**src/rtl/fifo_read_ctrl.sv**
```systemverilog
// Async FIFO read-side controller: Gray read pointer, synchronized write pointer, empty/almost-empty/level/underflow.
// Pointer and flags update on the read edge; rinc is dropped (and flagged as underflow) while empty.
module fifo_read_ctrl #(
  parameter int ADDR_W      = 3,
  parameter int SYNC_STAGES = 2,
  parameter int AE_THRESH   = 2
) (
  input  logic              rclk,
  input  logic              rrst_n,
  input  logic              rinc,
  input  logic              underflow_clr,
  input  logic [ADDR_W:0]   wptr_gray,
  output logic [ADDR_W:0]   rptr,
  output logic [ADDR_W-1:0] raddr,
  output logic              ren,
  output logic              rempty,
  output logic              raempty,
  output logic [ADDR_W:0]   rlevel,
  output logic              runderflow
);

  localparam logic [ADDR_W:0] AE_T = (ADDR_W+1)'(AE_THRESH);

  logic [ADDR_W:0] rbin;
  logic [ADDR_W:0] rbin_next;
  logic [ADDR_W:0] rgray_next;
  logic [ADDR_W:0] wq;
  logic [ADDR_W:0] wq_bin;
  logic [ADDR_W:0] lvl_next;
  logic [ADDR_W:0] wsync [SYNC_STAGES];

  always_ff @(posedge rclk or negedge rrst_n) begin
    if (!rrst_n) begin
      for (int i = 0; i < SYNC_STAGES; i++) wsync[i] <= '0;
    end else begin
      wsync[0] <= wptr_gray;
      for (int i = 1; i < SYNC_STAGES; i++) wsync[i] <= wsync[i-1];
    end
  end

  assign wq = wsync[SYNC_STAGES-1];

  // Each binary bit is the XOR of all Gray bits at and above it.
  always_comb begin
    wq_bin = '0;
    for (int i = 0; i <= ADDR_W; i++) wq_bin[i] = ^(wq >> i);
  end

  assign ren        = rinc & ~rempty;
  assign rbin_next  = rbin + {{ADDR_W{1'b0}}, ren};
  assign rgray_next = (rbin_next >> 1) ^ rbin_next;
  assign lvl_next   = wq_bin - rbin_next;
  assign rlevel     = wq_bin - rbin;
  assign raddr      = rbin[ADDR_W-1:0];

  // Flags are judged against the post-read pointer so the last read raises empty on its own edge.
  always_ff @(posedge rclk or negedge rrst_n) begin
    if (!rrst_n) begin
      rbin       <= '0;
      rptr       <= '0;
      rempty     <= 1'b1;
      raempty    <= 1'b1;
      runderflow <= 1'b0;
    end else begin
      rbin    <= rbin_next;
      rptr    <= rgray_next;
      rempty  <= (rgray_next == wq);
      raempty <= (lvl_next <= AE_T);
      if (rinc && rempty)
        runderflow <= 1'b1;
      else if (underflow_clr)
        runderflow <= 1'b0;
    end
  end

endmodule

```
**config.mk**
```make
export PLATFORM = ihp-sg13g2
export DESIGN_NAME = fifo_read_ctrl
export DESIGN_NICKNAME = d
export VERILOG_FILES = /design/src/rtl/fifo_read_ctrl.sv
export SDC_FILE = /design/constraint.sdc
export NUM_CORES = 1
export LEC_CHECK = 0
export ABC_AREA = 1
export CELL_PAD_IN_SITES_DETAIL_PLACEMENT = 2
export CELL_PAD_IN_SITES_GLOBAL_PLACEMENT = 2
export CORE_MARGIN = 22
export CORE_UTILIZATION = 40
export CTS_BUF_LIST = sg13g2_buf_4 sg13g2_buf_8
export CTS_CLUSTER_SIZE = 8
export DETAILED_ROUTE_END_ITERATION = 8
export DONT_BUFFER_PORTS = 1
export PLACE_DENSITY_LB_ADDON = 0.1
export SYNTH_ARGS = -nofsm -noshare
export SYNTH_HDL_FRONTEND = slang
export SYNTH_SLANG_ARGS = --single-unit
export TNS_END_PERCENT = 50
```
**constraint.sdc**
```tcl
create_clock -name rclk -period 1.4 [get_ports rclk]
set_clock_uncertainty 0.2 [all_clocks]
set_input_delay 0.14 -clock rclk [delete_from_list [all_inputs] [get_ports rclk]]
set_output_delay 0.14 -clock rclk [all_outputs]
set_load 0.01 [all_outputs]
```
== Yosys cells after proc, flatten, opt, wreduce, memory -nomap -nowiden ==
Cells that the tools add are included.

* Add/subtract/negate cells: 3
* Multipliers: 0
* Div/mod/pow operators: 0
* Magnitude comparators: 1
* Eq/ne operators: 1
* Shifts and indexed selects: 0
* Mux-type cells: 2
* Bitwise logic cells: 3
* Reductions and logical operators: 6

{| class="wikitable"
|+ Operator list
! kind !! count
|-
| $reduce_xor A4 Y1 || 4
|-
| $sub A4 B4 Y4 || 2
|-
| $add A4 B1 Y4 || 1
|-
| $eq A4 B4 Y1 || 1
|-
| $le A4 B2 Y1 const B || 1
|-
| $xor A3 B4 Y4 || 1
|-
| $mux W1 || 2
|-
| $reduce_bool A2 Y1 || 1
|-
| $and A1 B1 Y1 || 1
|-
| $logic_and A1 B1 Y1 || 1
|-
| $not A1 Y1 || 1
|}

* Bits in registers: 19
* Bits in latches: 0
* RAM bits: 0
* Memory bits (read-only): 0
* Bits of input ports: 8
* Logic and storage cells: 23
* Memories kept: 0

== Depth between registers and ports, before layout ==
Gate-level depths: netlist of the first run.

* Word-level depth: 5
* Depth in mapped cells: 13

== Worst setup path before layout of the first run ==
Ideal clock, no wire load.

* Kind: flip-flop to flip-flop
* From: register rbin[0]
* To: register raempty
* Library setup time: 120 ps
* Data arrival time: 968 ps
* Required time: 1080 ps
* Slack: 112 ps
* Stages on the path, launching flop included: 12
* Period minus slack after synthesis: 1288 ps
* Cells stage by stage: dfrbpq_1 -> nor2b_2 -> nand2_2 -> inv_4 -> nand2_2 -> nand2_2 -> xnor2_1 -> nand3_1 -> nand2_1 -> nand2_1 -> nand2_1 -> nand2_1

* Longest elaborated chain between the ends: 3

{| class="wikitable"
|+ Ends and longest elaborated chain
! what !! line !! text
|-
| from (decl) || 24 || <nowiki>logic [ADDR_W:0] rbin;</nowiki>
|-
| from (signal assigned) || 65 || <nowiki>rbin <= rbin_next;</nowiki>
|-
| $add A4 B1 Y4 || 50 || <nowiki>assign rbin_next = rbin + {{ADDR_W{1'b0}}, ren};</nowiki>
|-
| $sub A4 B4 Y4 || 52 || <nowiki>assign lvl_next = wq_bin - rbin_next;</nowiki>
|-
| $le A4 B2 Y1 || 68 || <nowiki>raempty <= (lvl_next <= AE_T);</nowiki>
|-
| to (signal assigned) || 68 ||
|-
| to (decl) || 17 || <nowiki>output logic raempty,</nowiki>
|}

No other way between the ends.
A chain may end at the register's enable or synchronous reset.

== Worst setup path after layout of the first run ==
* From: register wsync (netlist bit wq[3])
* To: output port rlevel[3]

* Longest elaborated chain between the ends: 2
* Elaborated cells on any way between the ends: 5

{| class="wikitable"
|+ Ends and longest elaborated chain
! what !! line !! text
|-
| from (decl) || 30 || <nowiki>logic [ADDR_W:0] wsync [SYNC_STAGES];</nowiki>
|-
| $reduce_xor A4 Y1 || 46 || <nowiki>for (int i = 0; i <= ADDR_W; i++) wq_bin[i] = ^(wq >> i);</nowiki>
|-
| $sub A4 B4 Y4 * || 53 || <nowiki>assign rlevel = wq_bin - rbin;</nowiki>
|-
| to (decl) || 18 || <nowiki>output logic [ADDR_W:0] rlevel,</nowiki>
|}

Mark *: on every way between the ends. The rest lies on a longest branch, timed or not.

==> results of run 1 <==
==> metal layers <==
layer / share of wire, % / wire length, um / up-vias
Metal1: - / - / 382
Metal2: 53 / 1644 / 302
Metal3: 46 / 1429 / 5
Metal4: 1.2 / 36 / 0
Metal5: 0 / 0 / -
==> flip-flops by register name, summed over array words and instances, names as in the netlist <==
signal,flops
rbin,4
wq,4
wsync,4
rptr,3
raempty,1
rempty,1
runderflow,1
==> worst register-to-register path: stages (launching register included) <==
cell      delay (ps)
dfrbpq_2         200
inv_2             30
nand2_2           50
nand2_2           70
nand2_2           50
nand3_1           90
nand2_2           70
buf_1            130
nand3_1          110
nand3_1           80
nand2_1           60
nand2_1           40
nand2_1           50
nand2_1           30
==> power groups by stage <==
stage | sequential [uW] | clock [uW] | combinational, uW
after floorplan | 981 | 0 | 502
after global placement | 983 | 0 | 669
after detailed placement | 986 | 0 | 696
after CTS | 980 | 261 | 780
after global routing | 990 | 282 | 874
final | 974 | 252 | 762
==> per-stage QoR <==
stage / util (%) / cell area (um2) / TNS [ps]
after CTS: 52.04 / 1994 / -319.8
final: 52.65 / 2018 / -224.4
after global placement: 43.80 / 1678 / 0
after global routing: 52.65 / 2018 / -828.6
after detailed placement: 43.80 / 1678 / -27.71
after floorplan: - / 1626 / 0
==> cell type report <==
type,instances,area (um2)
fill,236,1814
sequential,18,887.2
multi-input combinational,65,676.8
timing repair buffer,26,272.2
inverter,16,97.98
clock buffer,5,72.58
clock inverter,2,10.89
==> cells by family (layout without fill, tap and decap cells) <==
kind of cell	Yosys count	count (layout)	share of synthesized area, %
AO/OA/AOI/OAI	5	5	2.900
XOR/XNOR	15	15	13.39
buffers and inverters	16	49	5.692
flip-flops	18	18	54.24
AND/OR/NAND/NOR	45	45	23.77
==> placed cells by master, fill, tap and decap left out, drive strengths merged, types with 2 or more instances in the layout <==
cell type,n
nor2,4
xor2,3
inv,18
buf,22
nand3,8
xnor2,12
o21ai,3
nand2,29
nand2b,2
dlygate4sd3,9
dfrbpq,18
==> worst min path at each step <==
stage,endpoint,slack (ps),depth (start not counted)
CTS,wq[3]$_DFF_PN0_,5,0
floorplan,wsync[4]$_DFF_PN0_,-30,0
finish,wq[3]$_DFF_PN0_,1,0
global route,wq[3]$_DFF_PN0_,6,0
global placement,wsync[4]$_DFF_PN0_,-30,0
detailed placement,wsync[7]$_DFF_PN0_,-30,0
==> what timing repair did <==
action                                  in CTS  in global routing
pin swaps                                    9                  7
hold buffers                                 9                  0
resized for setup                           12                  1
endpoints found under the setup margin       5                  5
setup buffers                                7                  0
endpoints found under the hold margin       25                  0
==> results.sh, run 1 <==
export IMPL_power_clock_fraction_pct=12.7
export IMPL_htreeDepth=2
export IMPL_synth_area_per_cell_um2=16.42
export IMPL_synth_cell_area_um2=1626
export IMPL_power_uw=1989
export IMPL_dp_slack_ps=-23.58
export IMPL_hold_path_class="flop to flop"
export IMPL_cp_top_family="simple AND/OR/NAND/NOR gates"
export IMPL_worstHoldStart="wsync[7]$_DFF_PN0_"
export IMPL_ys_types=15
export IMPL_top_usage_layer="Metal2"
export IMPL_crit_path_end="rlevel[3]"
export IMPL_initial_utilization_pct=42.42
export IMPL_startpoint_type="flop"
export IMPL_slew_violations=0
export IMPL_tap_cells=0
export IMPL_dieHeight_um=107.8
export IMPL_p_int_uw=1347
export IMPL_synth_most_common_cell="nand2_1"
export IMPL_cp_required_ps=1060
export IMPL_drtAntennaViolNets=0
export IMPL_grt_pass1_vias=779
export IMPL_max_clock_freq_mhz=667.2
export IMPL_critPathMaxStageDelay_ps=200
export IMPL_clk_path_buf_depth=2
export IMPL_ys_seq_area_share_pct=54.24
export IMPL_r2r_end="raempty$_DFF_PN1_"
export IMPL_p_leak_uw=0.1235
export IMPL_first_iter_violations=29
export IMPL_end_kind="output port"
export IMPL_post_drt_wl_per_cell_um=23.56
export IMPL_dpl_hpwl_um=2394
export IMPL_synth_top_cells_by_area="dfrbpq_1 54%, xnor2_1 11%, nand2_1 8.9%, nand2_2 6.0%, inv_1 5.0%"
export IMPL_comb_power_share_pct=38.3
export IMPL_crit_fanout=3
export IMPL_grt_use_metal2_pct=10.44
export IMPL_numCtsBuffers=5
export IMPL_metal3_usage_pct=6.958
export IMPL_timing_final_crit_share_pct=107.1
export IMPL_row_count=16
export IMPL_portBuffers=0
export IMPL_hold_viol=0
export IMPL_path_clk_slew_ps=40
export IMPL_synth_top_cell_area_share_pct=54.24
export IMPL_startpoint="wq[3]$_DFF_PN0_"
export IMPL_synthCells=99
export IMPL_cts_tree="done"
export IMPL_setup_viol=3
export IMPL_nNetsFinal=140
export IMPL_diodes=0
export IMPL_setup_worst_path_class="flop to output port"
export IMPL_grt_pass1_wl_um=4903
export IMPL_rsz0062_at_grt="yes"
export IMPL_synthFlopType="dfrbpq_1"
export IMPL_synth_largest_area_cell="dfrbpq_1"
export IMPL_seqPwrFrac_pct=49.0
export IMPL_wl_um=3110
export IMPL_io_pins=23
export IMPL_area_growth_syn_to_layout_pct=24.11
export IMPL_rr_startpoint="wq[3]$_DFF_PN0_"
export IMPL_setup_ws_ps=-98.75
export IMPL_core_um2=3832
export IMPL_dr_pass1_iters=4
export IMPL_grt_max_degree=19
export IMPL_failed_checks="negative setup slack"
export IMPL_relSlewSlack_pct=91.43
export IMPL_viasPerCell=5.220
export IMPL_reg2reg_slack_ps=30
export IMPL_via_count=689
export IMPL_drv_fanout=0
export IMPL_drcViolationCount=0
export IMPL_arrival_ps=1160
export IMPL_gp_congestion=0.4784
export IMPL_timing_critical_path_mode_cell="nand2_2"
export IMPL_period_needed_ps=1499
export IMPL_yosysWarnings=1
export IMPL_fin_cells=132
export IMPL_antenna_found_initial=0
export IMPL_die_area_um2=11610
export IMPL_hold_ws_ps=1.331
export IMPL_grtUsageTotal_pct=4.240
export IMPL_crit_chain="inv_2 > nand2_2 > nand2_2 > nand2_2 > nand3_1 > nand2_2 > nand2_2 > nand2_2 > o21ai_1 > nand2_2 > nand3_1 > nand2_2"
export IMPL_tightestPinTransition_ps=214.8
export IMPL_die_x_um=107.8
export IMPL_cp_depth=12
export IMPL_status="finished with violations"
export IMPL_clk_latency_ps=190
export IMPL_slowest_stage="dfrbpq_2"
export IMPL_ys_ff_latch=18
export IMPL_root_buffer="buf_4"
export IMPL_worstRegToRegCells=13
export IMPL_drive_above_1_share_pct=22.73
export IMPL_dp_cells=106
export IMPL_path_buf_inv=1
export IMPL_netSwitchingPower_uw=641.9
export IMPL_grt_ovfl_total=0
export IMPL_powerDensity_nw_per_um2=985.7
export IMPL_synth_fp_nets=107
export IMPL_ir_worst_vdd_mv=10.59
export IMPL_synthTopCellsByCount="20 x nand2_1, 18 x dfrbpq_1, 15 x inv_1"
export IMPL_grt_use_metal4_pct=0
export IMPL_maxCapViolCount=0
export IMPL_clock_sinks=18
export IMPL_switching_share_pct=32.28
No activity file was read; power rests on OpenSTA's default activity.
==> run 2, diff against run 1 <==
- ABC_AREA: 1 -> 0
==> run 2 against run 1 <==
  * The flow finishes with violations (negative hold slack, negative setup slack)
  * Synthesized cell count is 13% higher
  * Hold slack worse by 2.2 ps
  * Critical path depth is 5 lower
  * Cell count is 14% higher
  * Maximum frequency is 4.9% lower
  * Critical path type unchanged
  * Critical endpoint is now rlevel[2]
  * Highest routed layer unchanged
==> results.sh, run 2 <==
export IMPL_io_pins=23
export IMPL_drt_metal2_wl_um=2223
export IMPL_post_drt_wl_per_cell_um=26.89
export IMPL_switching_share_pct=32.91
export IMPL_via_count=845
export IMPL_setup_viol=5
export IMPL_hold_viol=1
export IMPL_wl_metal4_um=9
export IMPL_rsz0062_at_grt="yes"
export IMPL_p_leak_uw=0.1616
export IMPL_synth_most_common_cell="dfrbpq_1"
export IMPL_synthFlopType="dfrbpq_1"
export IMPL_status="finished with violations"
export IMPL_final_common_cell="buf_1"
export IMPL_dp_cells=123
export IMPL_seqPwrFrac_pct=45.2
export IMPL_diodes=0
export IMPL_ys_ff_latch=18
export IMPL_core_um2=4703
export IMPL_slew_violations=0
export IMPL_clk_path_buf_depth=2
export IMPL_synthTopCellsByCount="18 x dfrbpq_1, 16 x xnor2_1, 10 x nand2_1, 10 x nor2_1, 8 x a21oi_1"
export IMPL_ys_types=27
export IMPL_area_growth_syn_to_layout_pct=17.49
export IMPL_gp_congestion=0.5156
export IMPL_tns_ps=-722.5
export IMPL_ir_worst_vdd_mv=9.189
export IMPL_drtAntennaViolNets=0
export IMPL_clk_latency_ps=180
export IMPL_maxCapViolCount=0
export IMPL_crit_fanout=3
export IMPL_numCtsBuffers=5
export IMPL_drv_fanout=0
export IMPL_dpl_hpwl_um=2886
export IMPL_synth_area_per_cell_um2=17.32
export IMPL_portBuffers=0
export IMPL_clock_sinks=18
export IMPL_comb_power_share_pct=43.1
export IMPL_wl_um=4033
export IMPL_die_x_um=113.6
export IMPL_cp_required_ps=1060
export IMPL_max_clock_freq_mhz=634.4
export IMPL_period_needed_ps=1576
export IMPL_viasPerCell=5.633
export IMPL_synthCells=112
export IMPL_timing_final_crit_share_pct=112.6
export IMPL_path_clk_slew_ps=40
export IMPL_p_int_uw=1434
export IMPL_hold_path_class="flop to flop"
export IMPL_wl_metal3_um=1800
export IMPL_drcViolationCount=0
export IMPL_row_count=18
export IMPL_post_dp_cell_area_um2=1941
export IMPL_layout_common_cells="21 x buf_1, 16 x xnor2_1, 15 x dfrbpq_1, 10 x nor2_1, 10 x dlygate4sd3_1"
export IMPL_grtUsageTotal_pct=4.542
export IMPL_synth_cell_area_um2=1940
export IMPL_dieHeight_um=113.6
export IMPL_cts_tree="done"
export IMPL_nNetsFinal=158
export IMPL_final_core_util_pct=48.46
export IMPL_root_buffer="buf_4"
export IMPL_relSlewSlack_pct=91.55
export IMPL_synth_fp_nets=120
export IMPL_synth_top_cell_area_share_pct=45.46
export IMPL_setup_ws_ps=-176.4
export IMPL_setup_worst_path_class="flop to output port"
export IMPL_grt_pass1_vias=915
export IMPL_failed_checks="negative hold slack, negative setup slack"
export IMPL_startpoint_type="flop"
export IMPL_antenna_found_initial=0
export IMPL_initial_utilization_pct=41.24
export IMPL_synth_largest_area_cell="dfrbpq_1"
export IMPL_htreeDepth=2
export IMPL_final_area_um2=2279
export IMPL_synth_top_cells_by_area="dfrbpq_1 45%, xnor2_1 12%, a21oi_1 3.7%, nand2_1 3.7%, nor2_1 3.7%"
export IMPL_fin_cells=150
export IMPL_power_clock_fraction_pct=11.7
export IMPL_tightestPinTransition_ps=212.0
export IMPL_ys_seq_area_share_pct=45.46
export IMPL_powerDensity_nw_per_um2=938.0
export IMPL_grt_ovfl_total=0
export IMPL_hold_ws_ps=-0.9055
export IMPL_drive_above_1_share_pct=13.33
export IMPL_grt_pass1_wl_um=6148
export IMPL_arrival_ps=1240
export IMPL_grt_max_degree=19
export IMPL_end_kind="output port"
export IMPL_yosysWarnings=1
export IMPL_die_area_um2=12910
export IMPL_netSwitchingPower_uw=703.6
export IMPL_dr_pass1_iters=3
export IMPL_first_iter_violations=26
export IMPL_tap_cells=0
==> run 2: per-stage QoR <==
step                power [uW]  setup WS [ps]
floorplan                 1731         -6.157
global placement          1818         -3.274
detailed placement        1843         -9.613
CTS                       2158         -140.9
global route              2295         -268.1
finish                    2138         -176.4
==> run 2: routing by layer <==
layer | share of wire, % | GRT usage [%]
Metal2 | 55 | 11.48
Metal3 | 45 | 7.241
Metal4 | 0.22 | 0
Metal5 | 0 | 0
==> run 2: power groups by stage <==
stage                     sequential [uW]  clock [uW]  combinational [uW]
after floorplan                       970           0                 761
after global placement                972           0                 846
after detailed placement              978           0                 865
after CTS                             970         258                 930
after global routing                  977         277                1040
final                                 967         250                 921
==> run 2: cell type report <==
cell class | instances | area, um2
fillers | 301 | 2424
multi-input cells | 84 | 919.9
flip-flops and latches | 18 | 887.2
repair buffers | 36 | 361.1
clock buffers | 5 | 72.58
inverters | 5 | 27.22
clock inverters | 2 | 10.89
==> run 2: logic make-up (layout without fill, tap and decap cells) <==
logic type | count (synthesis) | in the layout | share of synthesized area, %
mux | 3 | 3 | 2.806
flops | 18 | 18 | 45.46
simple gates | 43 | 43 | 20.02
xor+xnor | 19 | 19 | 14.22
compound gates | 19 | 19 | 9.729
buf+inv | 10 | 48 | 7.764
==> run 2: timing repair <==
action	in CTS	in global routing
hold buffers	10	0
pin swaps	6	1
gates resized for setup	3	2
hold endpoints to repair	27	0
setup buffers	5	2
setup endpoints to repair	5	5
==> run 2: critical path: stages, from the launching register on <==
cell and delay, ps:
dfrbpq_2 190, xnor2_1 120, xor2_1 190, buf_2 140, nand2_2 70, and2_2 120, buf_2 80, xnor2_1 140
==> run 2: worst paths after layout <==
| check | startpoint | to | slack, ps | depth (start not counted) |
|---|---|---|---|---|
| max | wq[2]$_DFF_PN0_ | rlevel[2] | -180 | 7 |
| min | wsync[5]$_DFF_PN0_ | wq[1]$_DFF_PN0_ | -0.9 | 0 |
| max reg2reg | wq[2]$_DFF_PN0_ | raempty$_DFF_PN1_ | -110 | 9 |
| min reg2reg | wsync[5]$_DFF_PN0_ | wq[1]$_DFF_PN0_ | -0.9 | 0 |
| max in group asynchronous | rrst_n | rempty$_DFF_PN1_ | 90 | 4 |
| min in group asynchronous | rrst_n | rbin[0]$_DFF_PN0_ | 440 | 2 |
==> run 3, diff against run 2 <==
- PLACE_DENSITY: default -> 0.77
- PLACE_DENSITY_LB_ADDON: 0.1 -> default
==> run 3 against run 2 <==
  * Maximum frequency down 1.9%
  * Wire length grew 5.4%
  * Hold slack better by 91 ps
  * Utilization grew 2.0 points
  * Die area did not move
  * Cell count increased by 3.3%
  * Setup slack got worse by 30 ps
  * Power increased by 3.1%
  * Sequential cell count unchanged
  * The run ends with negative setup slack unresolved
  * Critical path depth stayed put
  * Largest power group is now combinational logic
  * Non-clock buffer count up 4
  * Global-route usage rose by 0.31 points
==> results.sh, run 3 (synthesized netlist as in run 2, its figures left out) <==
export IMPL_grt_pass1_wl_um=6595
export IMPL_period_needed_ps=1606
export IMPL_clk_path_buf_depth=2
export IMPL_antenna_found_initial=0
export IMPL_hold_viol=0
export IMPL_nNetsFinal=162
export IMPL_seqPwrFrac_pct=43.5
export IMPL_p_leak_uw=0.1566
export IMPL_layout_common_cells="19 x buf_1, 16 x xnor2_1, 15 x dfrbpq_1, 14 x dlygate4sd3_1, 10 x nand2_1"
export IMPL_grt_max_degree=19
export IMPL_setup_ws_ps=-206.4
export IMPL_diodes=0
export IMPL_power_clock_fraction_pct=12.1
export IMPL_drive_above_1_share_pct=16.13
export IMPL_die_area_um2=12910
export IMPL_maxCapViolCount=0
export IMPL_grt_pass1_vias=1013
export IMPL_gp_congestion=0.5104
export IMPL_power_uw=2204
export IMPL_powerDensity_nw_per_um2=929.5
export IMPL_slowest_stage="dfrbpq_2"
export IMPL_drcViolationCount=0
export IMPL_fill_cells=300
export IMPL_hold_path_class="input port to flop"
export IMPL_rsz0062_at_grt="yes"
export IMPL_wl_um=4251
export IMPL_drtAntennaViolNets=0
export IMPL_clk_latency_ps=190
export IMPL_dr_pass1_iters=4
export IMPL_worstRegToRegCells=9
export IMPL_crit_fanout=3
export IMPL_netSwitchingPower_uw=731.5
export IMPL_grt_ovfl_total=0
export IMPL_hold_ws_ps=90.35
export IMPL_highest_layer="Metal4"
export IMPL_viasPerCell=5.774
export IMPL_area_growth_syn_to_layout_pct=22.26
export IMPL_failed_checks="negative setup slack"
export IMPL_startpoint="wq[3]$_DFF_PN0_"
export IMPL_startpoint_type="flop"
export IMPL_switching_share_pct=33.19
export IMPL_slew_violations=0
export IMPL_portBuffers=0
export IMPL_relSlewSlack_pct=90.22
export IMPL_reg2reg_slack_ps=-70
export IMPL_path_clk_slew_ps=40
export IMPL_rr_startpoint="wq[3]$_DFF_PN0_"
export IMPL_root_buffer="buf_4"
export IMPL_max_clock_freq_mhz=622.5
export IMPL_cp_required_ps=1060
export IMPL_timing_final_crit_share_pct=114.7
export IMPL_tightestPinTransition_ps=245.2
export IMPL_r2r_end="raempty$_DFF_PN1_"
export IMPL_min_path_cells=3
export IMPL_crit_chain="xnor2_1 > xor2_1 > buf_1 > nand2_1 > and2_2 > buf_1 > xnor2_1"
export IMPL_first_iter_violations=28
export IMPL_dpl_hpwl_um=2876
export IMPL_crit_path_end="rlevel[2]"
export IMPL_wl_metal3_um=1880
export IMPL_drt_metal2_wl_um=2340
export IMPL_initial_utilization_pct=41.24
export IMPL_drv_fanout=0
export IMPL_final_common_cell="buf_1"
export IMPL_io_pins=23
export IMPL_via_count=895
export IMPL_critPathMaxStageDelay_ps=190
export IMPL_comb_power_share_pct=44.3
export IMPL_setup_worst_path_class="flop to output port"
export IMPL_htreeDepth=2
export IMPL_cts_tree="done"
export IMPL_numCtsBuffers=5
export IMPL_p_int_uw=1473
export IMPL_setup_viol=5
export IMPL_grtUsageTotal_pct=4.855
export IMPL_tap_cells=0
export IMPL_ir_worst_vdd_mv=8.921
export IMPL_core_um2=4703
export IMPL_clock_sinks=18
export IMPL_post_drt_wl_per_cell_um=27.43
export IMPL_dieHeight_um=113.6
export IMPL_row_count=18
export IMPL_end_kind="output port"
export IMPL_status="finished with violations"
export IMPL_die_x_um=113.6
export IMPL_arrival_ps=1270
export IMPL_wl_metal4_um=31
[run 3: cell types whose count changed in the layout (fill, tap and decap cells not counted), moves of 2 or more]
cell	change
dlygate4sd3_1	+4
a21oi_1	-2
a21oi_2	+2
buf_1	-2
buf_2	+2
nand2_1	+2
nand2_2	-2
nor2_1	-2
nor2_2	+2
[run 3: metal layers]
| metal | track usage, % | up-vias |
|---|---|---|
| Metal5 | 0 | - |
| Metal4 | 0 | 0 |
| Metal3 | 7.383 | 8 |
| Metal2 | 12.75 | 422 |
| Metal1 | - | 465 |
[run 3: cell type report]
class / instances / area [um2] / share of cell area (%)
clock buffer: 5 / 72.58 / 3.060
clock inverter: 3 / 16.33 / 0.6886
inverter: 5 / 27.22 / 1.148
multi-input combinational: 84 / 938.0 / 39.56
sequential: 18 / 887.2 / 37.41
timing repair buffer: 40 / 430.0 / 18.13
[run 3: worst min-delay path by stage]
stage	startpoint	end	slack, ps
2_1_floorplan	wptr_gray[0]	wsync[4]$_DFF_PN0_	-30
3_3_place_gp	wptr_gray[0]	wsync[4]$_DFF_PN0_	-30
3_5_place_dp	wptr_gray[2]	wsync[6]$_DFF_PN0_	-30
4_1_cts	rinc	rbin[1]$_DFF_PN0_	3
5_1_grt	rinc	rbin[2]$_DFF_PN0_	90
6_report	rinc	rbin[2]$_DFF_PN0_	90
[run 3: critical path: cells and delay by family (launching register included)]
kind / cells / cell delay, ps
XOR/XNOR: 3 / 470
AND/OR/NAND/NOR: 2 / 230
buffers and inverters: 2 / 190
flip-flops: 1 / 190
[run 3: stage by stage]
stage	util (%)	cell area, um2	TNS (ps)	cells	setup WS (ps)
2_1_floorplan	-	1945	-6.157	112	-6.157
6_report	50.42	2371	-713.5	155	-206.4
4_1_cts	49.27	2317	-335.1	151	-117.4
3_5_place_dp	41.47	1950	-27.02	124	-14.51
5_1_grt	50.42	2371	-1387	155	-340.5
3_3_place_gp	41.47	1950	-10.97	124	-10.97
[run 3: power groups by stage]
stage	Combinational, uW	Sequential (uW)	Clock, uW
after floorplan	761	970	0
after global placement	836	968	0
after detailed placement	864	971	0
after CTS	966	962	280
after global routing	1090	972	299
final	977	960	268
[run 3: what timing repair did]
action	4_1_cts	5_1_grt
pin swaps	6	6
hold buffers	13	1
setup endpoints to repair	4	6
resized for setup	7	4
setup buffers	6	2
endpoints found under the hold margin	29	1
